## src/rtl/relobi_a_other_checker_pkg.sv

```systemverilog
// Shared types and sizing helpers for the A-channel "other"-field ECC checker.
// Column generation here must stay in lock-step with the matching encoder.
package relobi_a_other_checker_pkg;

  typedef struct packed {
    int unsigned DataWidth;
    int unsigned IdWidth;
    int unsigned AOptionalWidth;
  } obi_cfg_t;

  localparam obi_cfg_t ObiDefaultConfig = '{DataWidth: 32, IdWidth: 4, AOptionalWidth: 1};

  // Payload protected by the ECC: we + be + aid + a_optional.
  function automatic int unsigned relobi_a_other_width(obi_cfg_t cfg);
    return 1 + cfg.DataWidth / 8 + cfg.IdWidth + cfg.AOptionalWidth;
  endfunction

  // Smallest r with enough odd-weight (>=3) columns to cover k data bits.
  function automatic int unsigned secded_ecc_width(int unsigned k);
    int unsigned r;
    r = 3;
    while (((32'd1 << (r - 1)) - r) < k) r++;
    return r;
  endfunction

  function automatic int unsigned relobi_a_other_ecc_width(obi_cfg_t cfg);
    return secded_ecc_width(relobi_a_other_width(cfg));
  endfunction

  // Data column idx: the idx-th value, in ascending order, of odd weight >= 3.
  function automatic logic [31:0] hsiao_col(int unsigned idx, int unsigned r);
    int unsigned n;
    logic [31:0] col;
    n   = 0;
    col = '0;
    for (int unsigned v = 0; v < (32'd1 << r); v++) begin
      if (($countones(v) % 2 == 1) && ($countones(v) >= 3)) begin
        if (n == idx) col = 32'(v);
        n++;
      end
    end
    return col;
  endfunction

  localparam int unsigned DefBeWidth  = ObiDefaultConfig.DataWidth / 8;
  localparam int unsigned DefIdWidth  = ObiDefaultConfig.IdWidth;
  localparam int unsigned DefEccWidth = relobi_a_other_ecc_width(ObiDefaultConfig);

  typedef struct packed {
    logic [DefEccWidth-1:0] ecc;
    logic                   we;
    logic [DefBeWidth-1:0]  be;
    logic [DefIdWidth-1:0]  aid;
    logic                   a_optional;
  } relobi_a_other_t;

endpackage

```

## src/rtl/hsiao_ecc_dec.sv

```systemverilog
// Hsiao SECDED decoder over {ecc, data}; check bits are identity columns.
module hsiao_ecc_dec import relobi_a_other_checker_pkg::*; #(
  parameter int unsigned DataWidth = 10,
  parameter int unsigned EccWidth  = 5
) (
  input  logic [EccWidth+DataWidth-1:0] in_i,
  output logic [DataWidth-1:0]          data_o,
  output logic [1:0]                    err_o    // [0] corrected, [1] uncorrectable
);

  logic [EccWidth-1:0]  cols [DataWidth];
  logic [EccWidth-1:0]  syndrome;
  logic [DataWidth-1:0] data_in;
  logic                 match;

  for (genvar g = 0; g < DataWidth; g++) begin : g_col
    assign cols[g] = EccWidth'(hsiao_col(g, EccWidth));
  end

  assign data_in = in_i[DataWidth-1:0];

  always_comb begin
    syndrome = in_i[EccWidth+DataWidth-1:DataWidth];
    for (int unsigned i = 0; i < DataWidth; i++) begin
      if (data_in[i]) syndrome = syndrome ^ cols[i];
    end
  end

  // A one-hot syndrome points at a check bit: count it, leave data alone.
  always_comb begin
    data_o = data_in;
    match  = 1'b0;
    err_o  = 2'b00;
    for (int unsigned i = 0; i < DataWidth; i++) begin
      if (syndrome == cols[i]) begin
        data_o[i] = ~data_in[i];
        match     = 1'b1;
      end
    end
    if (syndrome != '0) begin
      if (match || ((syndrome & (syndrome - EccWidth'(1))) == '0)) err_o[0] = 1'b1;
      else                                                          err_o[1] = 1'b1;
    end
  end

endmodule

```

## config.mk

```make
export PLATFORM = ihp-sg13g2
export DESIGN_NAME = hsiao_ecc_dec
export DESIGN_NICKNAME = d
export VERILOG_FILES = /design/src/rtl/relobi_a_other_checker_pkg.sv /design/src/rtl/hsiao_ecc_dec.sv
export SDC_FILE = /design/constraint.sdc
export NUM_CORES = 1
export LEC_CHECK = 0
export BUFFER_PORTS_ARGS = -buffer_cell sg13g2_buf_2
export CORE_AREA = 20 20 83 86
export DETAILED_ROUTE_END_ITERATION = 10
export DIE_AREA = 0 0 103 106
export SLEW_MARGIN = 20
export SYNTH_ARGS = -nofsm -noshare
export SYNTH_HDL_FRONTEND = slang
export SYNTH_SLANG_ARGS = --single-unit
```

## constraint.sdc

```tcl
create_clock -name vclk -period 1.1
set_clock_uncertainty 0.1 [all_clocks]
set_input_delay 0.055 -clock vclk [all_inputs]
set_output_delay 0.055 -clock vclk [all_outputs]
set_load 0.02 [all_outputs]
```

Word-level counts from Yosys, hierarchy flattened --
Cells that the tools add are included.
Storage, ports and cells: input bits 15, word-level logic and storage cells 68, register bits after elaboration 0, output and inout bits 12
Operators by class: add/subtract/negate cells 1, reductions and logical operators 3, mux-type cells 33, equality and inequality tests 10, bitwise logic cells 21
Operator list (number):
- $eq A5 B5 Y1 const B | 6
- $mux W5 | 6
- $not A3 Y3 | 10
- $mux W1 | 22
- $eq A5 B4 Y1 const B | 3
- $mux W4 | 3
- $not A1 Y1 | 10
- $and A5 B5 Y5 | 1
- $eq A5 B3 Y1 const B | 1
- $logic_not A5 Y1 | 1
- $reduce_bool A5 Y1 | 1
- $sub A5 B1 Y5 const B | 1
- $mux W3 | 1
- $mux W2 | 1
- $logic_or A1 B1 Y1 | 1

Depth between registers and ports, before layout --
Gate-level depths: netlist of the first run.
depth after elaboration 34, depth in mapped cells 6, gate-level depth less buffers 6

Worst setup path after synthesis of the first run --
OpenSTA, ideal clock, no wires.
kind in2out, start point input port in_i[4], end point output port data_o[0], required time 945 ps, buffers on the path 0, slack -79 ps, cell stages on the path 6, arrival 1024 ps, cells stage by stage xnor2_1 > xnor2_1 > nor2b_1 > mux2_1 > nand3_1 > xnor2_1
Between the ends: word-level cells in the longest chain between the ends 13
RTL lines:
- start: declaration | line hsiao_ecc_dec.sv:6 | input logic [EccWidth+DataWidth-1:0] in_i,
- $mux W5 (*) | line hsiao_ecc_dec.sv:25 | if (data_in[i]) syndrome = syndrome ^ cols[i];
- $not A3 Y3 (no source line)
- $mux W5 (*) | line hsiao_ecc_dec.sv:25
- $not A3 Y3 (no source line)
- $mux W5 (*) | line hsiao_ecc_dec.sv:25
- $not A3 Y3 (no source line)
- $mux W5 (*) | line hsiao_ecc_dec.sv:25
- $not A3 Y3 (no source line)
- $mux W5 (*) | line hsiao_ecc_dec.sv:25
- $not A3 Y3 (no source line)
- $mux W5 (*) | line hsiao_ecc_dec.sv:25
- $eq A5 B3 Y1 (*) | line hsiao_ecc_dec.sv:35 | if (syndrome == cols[i]) begin
- $mux W1 (*) | line hsiao_ecc_dec.sv:35
- end: declaration | line hsiao_ecc_dec.sv:7 | output logic [DataWidth-1:0] data_o,
Mark *: on every way between the ends. The rest lies on a longest branch, timed or not.

Worst setup path after layout of the first run --
start point input port in_i[8], end point output port data_o[4]
Between the ends: word-level cells in the longest chain between the ends 5
RTL lines (line):
- $mux W5 (*) | hsiao_ecc_dec.sv:25
- $not A3 Y3 (no source line)
- $mux W5 (*) | hsiao_ecc_dec.sv:25
- $eq A5 B5 Y1 (*) | hsiao_ecc_dec.sv:35
- $mux W1 (*) | hsiao_ecc_dec.sv:35
Marks and branches as above.

==> impl_metrics.ini, run 1 <==
[cells_and_area]
area_delta_synth_final_pct = 80.1
layout-drive-gt1-share_pct = 32.6
final.clkbuf_count = 0
layout.cells.most_common_list = 33 x sg13g2_xnor2_1, 32 x sg13g2_buf_1, 29 x sg13g2_buf_2
layout.cell_area.non_filler_um2 = 1740
diodes = 0
postLayoutCoreUtil_pct = 46.2
seq_cell_area_um2 = 0
layout.sequential_cells = 0
final_non_filler_cell_total = 144
final_net_count = 161
layout_commonest_cell = sg13g2_xnor2_1

[status]
status = finished, violations left
violations = negative setup slack

[routing]
drt_drc_violations_left = 0
drtIter0Drc = 28
drt_pass1_iterations = 4
ant_nets = 0
postRouteWirelength_mm = 2.97
avgRoutedWirePerCell_um = 20.6
vias = 706
average_via_count_per_standard_cell = 4.90

[logic_synthesis]
synth_area_leader_cell = sg13g2_xnor2_1
syn_inst = 76
synth.lib_cells_used.distinct = 17
seq_area_frac_synth_pct = 0
post_synth_main_area_contributors = sg13g2_xnor2_1 50%, sg13g2_mux2_1 13%, sg13g2_nand3_1 7.5%
synth.cell_area_um2 = 967
synth_largest_type_area_fraction_pct = 49.5
synthesis.area_per_instance_um2 = 12.7
yosysWarningCount = 0
synthesized_net_count = 91

[hold_path]
hold_path_class = input pin to primary output

[worst_setup_path]
crit_path_top_delay_cell = sg13g2_xnor2_1
worstPathCellList = buf_16 -> xnor2_1 -> xnor2_1 -> nor2b_2 -> mux2_1 -> nand3_1 -> xnor2_1 -> buf_2
timing.critical_path.fanout_max = 5
critPathRequiredTime_ns = 0.94
worstSetupEndpointType = primary output
critical_path_arrival_ns = 1.13
max_stage_delay_ns = 0.20
worst_setup_path_start_kind = input pin
cp_common_cell = sg13g2_xnor2_1
crit_family = XOR/XNOR gates
path_buf_inv = 2
crit_type = input pin to primary output

[timing]
timing.final.ws_setup_ns = -0.189
final_setup_vio_count = 12
rsz0062_at_grt = yes
max_slew_margin_pct = 91.9
layout_worst_path_cycle_share_pct = 117
drv_fanout = 0
slew_violations = 0
worstMarginPinSlew_ns = 0.203
final-hold-violation-count = 0
final.min_clock_period_ns = 1.29
max_freq_ghz = 0.776

[global_route]
track_usage_pct = 3.86
via_count_of_the_first_global_routing_pass = 786
grt_antenna_before_repair = 0
grt.overflow.total = 0
grt_start_max_net_pins = 9
wire_length_of_the_first_global_routing_pass_mm = 4.85

[die]
initial_core_util_pct = 25.6
die_width_um = 103
row_count = 16
die_height_um = 106
ios = 27
fp.dieArea_um2 = 10900
design.core.area_um2 = 3770
tapcells_inserted = 0

[pwr]
power.density_nw_per_um2 = 505
power.static_leakage_nw = 138
top_power_group = combinational logic
switching_power_uw = 398
sequential_power_share_pct = 0
internal_power_uw = 481
ir_drop_mv = 4.84
power.share.switching_pct = 45.3
totalPowerFinal_uw = 879
logic_gate_share_of_total_power_pct = 100.0
comb_cell_power_uw = 879
powerSeq_uw = 0

[placement]
placedInstanceArea_um2 = 1480
place_worst_setup_slack_ns = -0.227
post-place-cells = 136
port-buffer-count = 27
hpwl_mm = 2.51
routabilityCongestion = 0.551

[clock_network]
cts_hold_repair.buffers = 0

[run]
number_of_max_capacitance_violations_reported = 0
[kinds of logic after synthesis]
kind of cell	synth area share, %
buffers and inverters	0.938
AOI/OAI and AO/OA	6.00
muxes	15.2
and+or+nand+nor	25.3
xor gates and xnor gates	52.5
[per-stage QoR]
step / TNS, ns / hold slack (ns)
finish: -1.64 / 0.235
global route: -2.72 / 0.255
CTS: -1.55 / 0.238
detailed placement: -2.29 / 0.260
global placement: -1.59 / 0.252
floorplan: -0.650 / 0.131
[cells in the mapped netlist]
| master | count |
|---|---|
| sg13g2_xor2_1 | 2 |
| sg13g2_a21oi_1 | 2 |
| sg13g2_or2_2 | 1 |
| sg13g2_nand3_1 | 8 |
| sg13g2_nand3b_1 | 4 |
| sg13g2_nor3_1 | 1 |
| sg13g2_nand2b_1 | 2 |
| sg13g2_and2_1 | 2 |
| sg13g2_nor2b_1 | 4 |
| sg13g2_a22oi_1 | 2 |
| sg13g2_o21ai_1 | 2 |
| sg13g2_mux2_2 | 1 |
| sg13g2_nand2_1 | 2 |
| sg13g2_buf_2 | 1 |
| sg13g2_xnor2_1 | 33 |
| sg13g2_mux2_1 | 7 |
| sg13g2_nor2_1 | 2 |
[cell type report]
cell class	instances	area, um^2
repair buffers	69	749
fillers	254	2030
multi-input cells	75	992
[tightest hold or removal path, stage by stage]
cell            delay, ns
sg13g2_buf_16        0.05
sg13g2_xnor2_1       0.06
sg13g2_buf_2         0.11
[power groups by stage]
stage               Combinational, mW  Clock [mW]  Sequential, mW
floorplan                       0.457           0               0
detailed placement              0.749           0               0
CTS                             0.865           0               0
global placement                0.726           0               0
global route                    0.952           0               0
[what timing repair did]
item	4_1_cts	5_1_grt
gates resized for setup	14	5
setup buffers	8	1
endpoints found under the setup margin	12	12
pin swaps	26	19
[final timing paths]
check,from,cells past startpoint,to
min,in_i[4],3,data_o[4]
max,in_i[8],8,data_o[4]
[metal layers]
| metal | wire, um | GRT usage, % | up-vias |
|---|---|---|---|
| Metal2 | 1720 | 11.0 | 295 |
| Metal1 | - | - | 397 |
| Metal5 | 0 | 0 | - |
| Metal4 | 55 | 0 | 0 |
| Metal3 | 1200 | 5.30 | 14 |
(Power assumes the default switching activity.)
==> run 2: changes to the inputs <==
Clock period 1.1 ns to 1.35 ns, I/O delays scaled along.
==> run 2 against run 1 <==
  * Critical endpoint is now data_o[0]
  * Flip-flop and latch count did not move
  * Critical path depth did not move
  * Non-clock buffer count fell by 13
  * Wire length fell by 7.4%
  * First-iteration DRC count rose by 130%
  * Utilization fell by 5.1 points
  * Via count fell by 4.4%
  * Power fell by 32%
  * Largest cell class unchanged
  * The flow still finishes with violations (negative setup slack)
==> impl_metrics.ini, run 2 (synthesized netlist as in run 1, its figures left out) <==
[worst_setup_path]
crit_type = input pin to primary output
max_stage_delay_ns = 0.26
worstSetupEndpointType = primary output
worstPathCellList = buf_16 -> xnor2_1 -> xnor2_1 -> nor2b_2 -> mux2_1 -> nand3_1 -> xnor2_1 -> buf_2
cp_common_cell = sg13g2_xnor2_1
worst_setup_path_start_kind = input pin
critical_path_arrival_ns = 1.19
crit_path_top_delay_cell = sg13g2_xnor2_1
timing.critical_path.fanout_max = 7
critPathRequiredTime_ns = 1.18

[timing]
final-hold-violation-count = 0
timing.final.ws_setup_ns = -0.0121
max_freq_ghz = 0.734
final.min_clock_period_ns = 1.36
slew_violations = 0
final.setup.tns_ns = -0.0121
worstMarginPinSlew_ns = 0.264
layout_worst_path_cycle_share_pct = 101
rsz0062_at_grt = yes
hold_slack_ns = 0.245
final_setup_vio_count = 1
max_slew_margin_pct = 89.5
drv_fanout = 0

[die]
tapcells_inserted = 0
ios = 27
fp.dieArea_um2 = 10900
row_count = 16
die_width_um = 103
die_height_um = 106
initial_core_util_pct = 25.6
design.core.area_um2 = 3770

[global_route]
track_usage_pct = 3.18
wire_length_of_the_first_global_routing_pass_mm = 4.00
grt_antenna_before_repair = 0
grt.overflow.total = 0
use_metal2_pct = 8.05
metal3_usage_pct = 5.10
groute.layer.metal4.usage_pct = 0
via_count_of_the_first_global_routing_pass = 665
grt_start_max_net_pins = 9
grt_busiest_layer = Metal2

[status]
status = finished, violations left
violations = negative setup slack

[routing]
average_via_count_per_standard_cell = 5.15
postRouteWirelength_mm = 2.75
ant_nets = 0
drt_drc_violations_left = 0
drtIter0Drc = 64
vias = 675
avgRoutedWirePerCell_um = 21.0
drt_pass1_iterations = 4

[cells_and_area]
layout.cells.most_common_list = 33 x sg13g2_xnor2_1, 28 x sg13g2_buf_1, 22 x sg13g2_buf_2
layout-drive-gt1-share_pct = 25.2
final_net_count = 148
diodes = 0
postLayoutCoreUtil_pct = 41.1
layout_commonest_cell = sg13g2_xnor2_1
seq_cell_area_um2 = 0
final.clkbuf_count = 0
layout.sequential_cells = 0
area_delta_synth_final_pct = 60.2

[pwr]
comb_cell_power_uw = 601
ir_drop_mv = 3.00
logic_gate_share_of_total_power_pct = 100.0
sequential_power_share_pct = 0
power.static_leakage_nw = 149
powerSeq_uw = 0
power.share.switching_pct = 49.8
top_power_group = combinational logic
switching_power_uw = 300
power.density_nw_per_um2 = 388
internal_power_uw = 302

[placement]
place_worst_setup_slack_ns = -0.00807
port-buffer-count = 27
routabilityCongestion = 0.553

[hold_path]
hold_path_class = input pin to primary output
hold-path-cell-count = 3
min-delay-start = in_i[3]
min_delay_worst_endpoint = data_o[3]

[run]
number_of_max_capacitance_violations_reported = 0

[clock_network]
cts_hold_repair.buffers = 0
[run 2: power groups by stage]
stage               Clock, mW  Combinational, mW  Sequential, mW
global placement            0              0.528               0
detailed placement          0              0.537               0
global route                0              0.657               0
CTS                         0              0.548               0
floorplan                   0              0.367               0
[run 2: how the worst max path moves through the flow]
stage,end,startpoint
floorplan,data_o[0],in_i[4]
global placement,err_o[0],in_i[0]
detailed placement,data_o[0],in_i[0]
CTS,data_o[0],in_i[0]
global route,data_o[0],in_i[4]
finish,data_o[0],in_i[3]
[run 2: per-stage QoR]
stage / power, mW / instances / area, um^2
2_1_floorplan: 0.367 / 76 / 967
3_3_place_gp: 0.528 / 115 / 1300
3_5_place_dp: 0.537 / 115 / 1300
4_1_cts: 0.548 / 119 / 1330
5_1_grt: 0.657 / 131 / 1550
6_report: 0.602 / 131 / 1550
[run 2: repair_timing]
item | 4_1_cts | 5_1_grt
gates resized for setup | 0 | 10
setup buffers | 4 | 13
pin swaps | 3 | 24
endpoints found under the setup margin | 4 | 12
[run 2: area by class of cell]
type	instances	area (um^2)
multi-input cells	75	971
fillers	251	2220
repair buffers	56	579
[run 2: critical path: cells and delay by family]
kind	cells	cell delay, ns
xor gates and xnor gates	3	0.51
buffers and inverters	2	0.17
and+or+nand+nor	2	0.30
muxes	1	0.14
[run 2: per-layer routing]
| layer | up-vias | wire (um) |
|---|---|---|
| Metal2 | 302 | 1600 |
| Metal4 | 0 | 13 |
| Metal1 | 369 | - |
| Metal5 | - | 0 |
| Metal3 | 4 | 1140 |
==> run 3: changes to the inputs <==
Settings changed: CELL_PAD_IN_SITES_DETAIL_PLACEMENT set to 1, CELL_PAD_IN_SITES_GLOBAL_PLACEMENT set to 2, PLACE_DENSITY_LB_ADDON set to 0.1.
Clock period 1.35 ns to 1.6 ns, I/O delays scaled along.
==> run 3 against run 2 <==
  * The flow now finishes without violations
  * Final area fell by 20%
  * Die area did not move
  * Utilization fell by 8.2 points
  * Wire length fell by 9.6%
  * Global-route usage fell by 0.27 points
  * Power fell by 27%
  * Critical path depth rose by 1
  * Combinational power fell by 27%
  * Setup slack improved by 0.16 ns
  * Sequential share of layout area did not move
  * Critical path type unchanged
  * Largest power group unchanged
  * Highest routed layer is now Metal3
==> impl_metrics.ini, run 3 (synthesized netlist as in run 1, its figures left out) <==
[status]
status = finished clean

[cells_and_area]
area_delta_synth_final_pct = 28.3
layout.cells.most_common_list = 33 x sg13g2_xnor2_1, 28 x sg13g2_buf_2, 8 x sg13g2_nand3_1
layout_commonest_cell = sg13g2_xnor2_1
final.clkbuf_count = 0
layout-drive-gt1-share_pct = 28.0
layout.sequential_cells = 0
final_net_count = 124
postLayoutCoreUtil_pct = 32.9
diodes = 0
seq_cell_area_um2 = 0

[routing]
avgRoutedWirePerCell_um = 23.2
route.layer.metal2.wl_mm = 1.17
postRouteWirelength_mm = 2.49
maxUsedRoutingLayer = Metal3
drt_drc_violations_left = 0
vias = 589
wl_metal4_um = 0
average_via_count_per_standard_cell = 5.50
drtIter0Drc = 19
drt_pass1_iterations = 4
metal3_wirelength_mm = 1.32
ant_nets = 0

[timing]
final-hold-violation-count = 0
drv_fanout = 0
final.setup.tns_ns = 0
layout_worst_path_cycle_share_pct = 90.6
rsz0062_at_grt = no
max_freq_ghz = 0.690
final.min_clock_period_ns = 1.45
slew_violations = 0
max_slew_margin_pct = 86.1
worstMarginPinSlew_ns = 0.349
final_setup_vio_count = 0

[pwr]
comb_cell_power_uw = 438
ir_drop_mv = 2.08
internal_power_uw = 205
powerSeq_uw = 0
power.static_leakage_nw = 152
top_power_group = combinational logic
logic_gate_share_of_total_power_pct = 100.0
power.density_nw_per_um2 = 353
sequential_power_share_pct = 0
power.share.switching_pct = 53.1
switching_power_uw = 233

[clock_network]
cts_post_setup_buffers_inserted = 0
cts_hold_repair.buffers = 0
post_cts_resized = 0

[placement]
hpwl_mm = 2.27
routabilityCongestion = 0.525
port-buffer-count = 27

[run]
number_of_max_capacitance_violations_reported = 0

[worst_setup_path]
max_stage_delay_ns = 0.25
crit_path_top_delay_cell = sg13g2_xnor2_1
path_buf_inv = 3
critPathRequiredTime_ns = 1.42
cp_common_cell = sg13g2_xnor2_1
worstPathCellList = buf_2 -> xnor2_1 -> xnor2_1 -> buf_1 -> nand3_1 -> o21ai_1 -> nand3b_1 -> xnor2_1 -> buf_2
timing.critical_path.fanout_max = 7
critical_path_arrival_ns = 1.27
worstSetupEndpointType = primary output
crit_family = XOR/XNOR gates
worst_setup_path_start_kind = input pin
crit_type = input pin to primary output

[die]
initial_core_util_pct = 25.6
row_count = 16
design.core.area_um2 = 3770
die_height_um = 106
die_width_um = 103
fp.dieArea_um2 = 10900
ios = 27
tapcells_inserted = 0

[global_route]
wire_length_of_the_first_global_routing_pass_mm = 3.65
via_count_of_the_first_global_routing_pass = 631
grt.overflow.total = 0
grt_start_max_net_pins = 8
track_usage_pct = 2.91
grt_antenna_before_repair = 0

[hold_path]
hold_path_class = input pin to primary output
[run 3: area by class of cell]
type	count	area, um^2
Fill cell	305	2530
Multi-Input combinational cell	75	958
Timing Repair Buffer	32	283
[run 3: metrics by stage]
step           hold WS, ns  area (um^2)  setup WS [ns]  cells  power [mW]
2_1_floorplan        0.181          967          0.371     76       0.310
3_3_place_gp         0.302         1240          0.169    107       0.445
3_5_place_dp         0.303         1240          0.135    107       0.445
4_1_cts              0.306         1240          0.129    107       0.447
5_1_grt              0.317         1240        0.00811    107       0.478
6_report             0.300         1240          0.151    107       0.438
[run 3: worst paths after layout]
path | endpoint | slack (ns) | start | cells after the start
worst max-delay path | data_o[5] | 0.15 | in_i[4] | 9
worst min-delay path | data_o[3] | 0.30 | in_i[3] | 3
[run 3: per-layer routing]
metal	global-route usage [%]	vias to the layer above
Metal5	0	-
Metal4	0	0
Metal3	5.66	0
Metal2	5.98	269
Metal1	-	320
[run 3: worst min-delay path, stage by stage]
cell	delay, ns
sg13g2_buf_2	0.08
sg13g2_xnor2_1	0.07
sg13g2_buf_2	0.10
[run 3: power groups by stage]
stage / registers [mW] / logic (mW) / clock network (mW)
after floorplan: 0 / 0.310 / 0
after global placement: 0 / 0.445 / 0
after detailed placement: 0 / 0.445 / 0
after CTS: 0 / 0.447 / 0
after global routing: 0 / 0.478 / 0
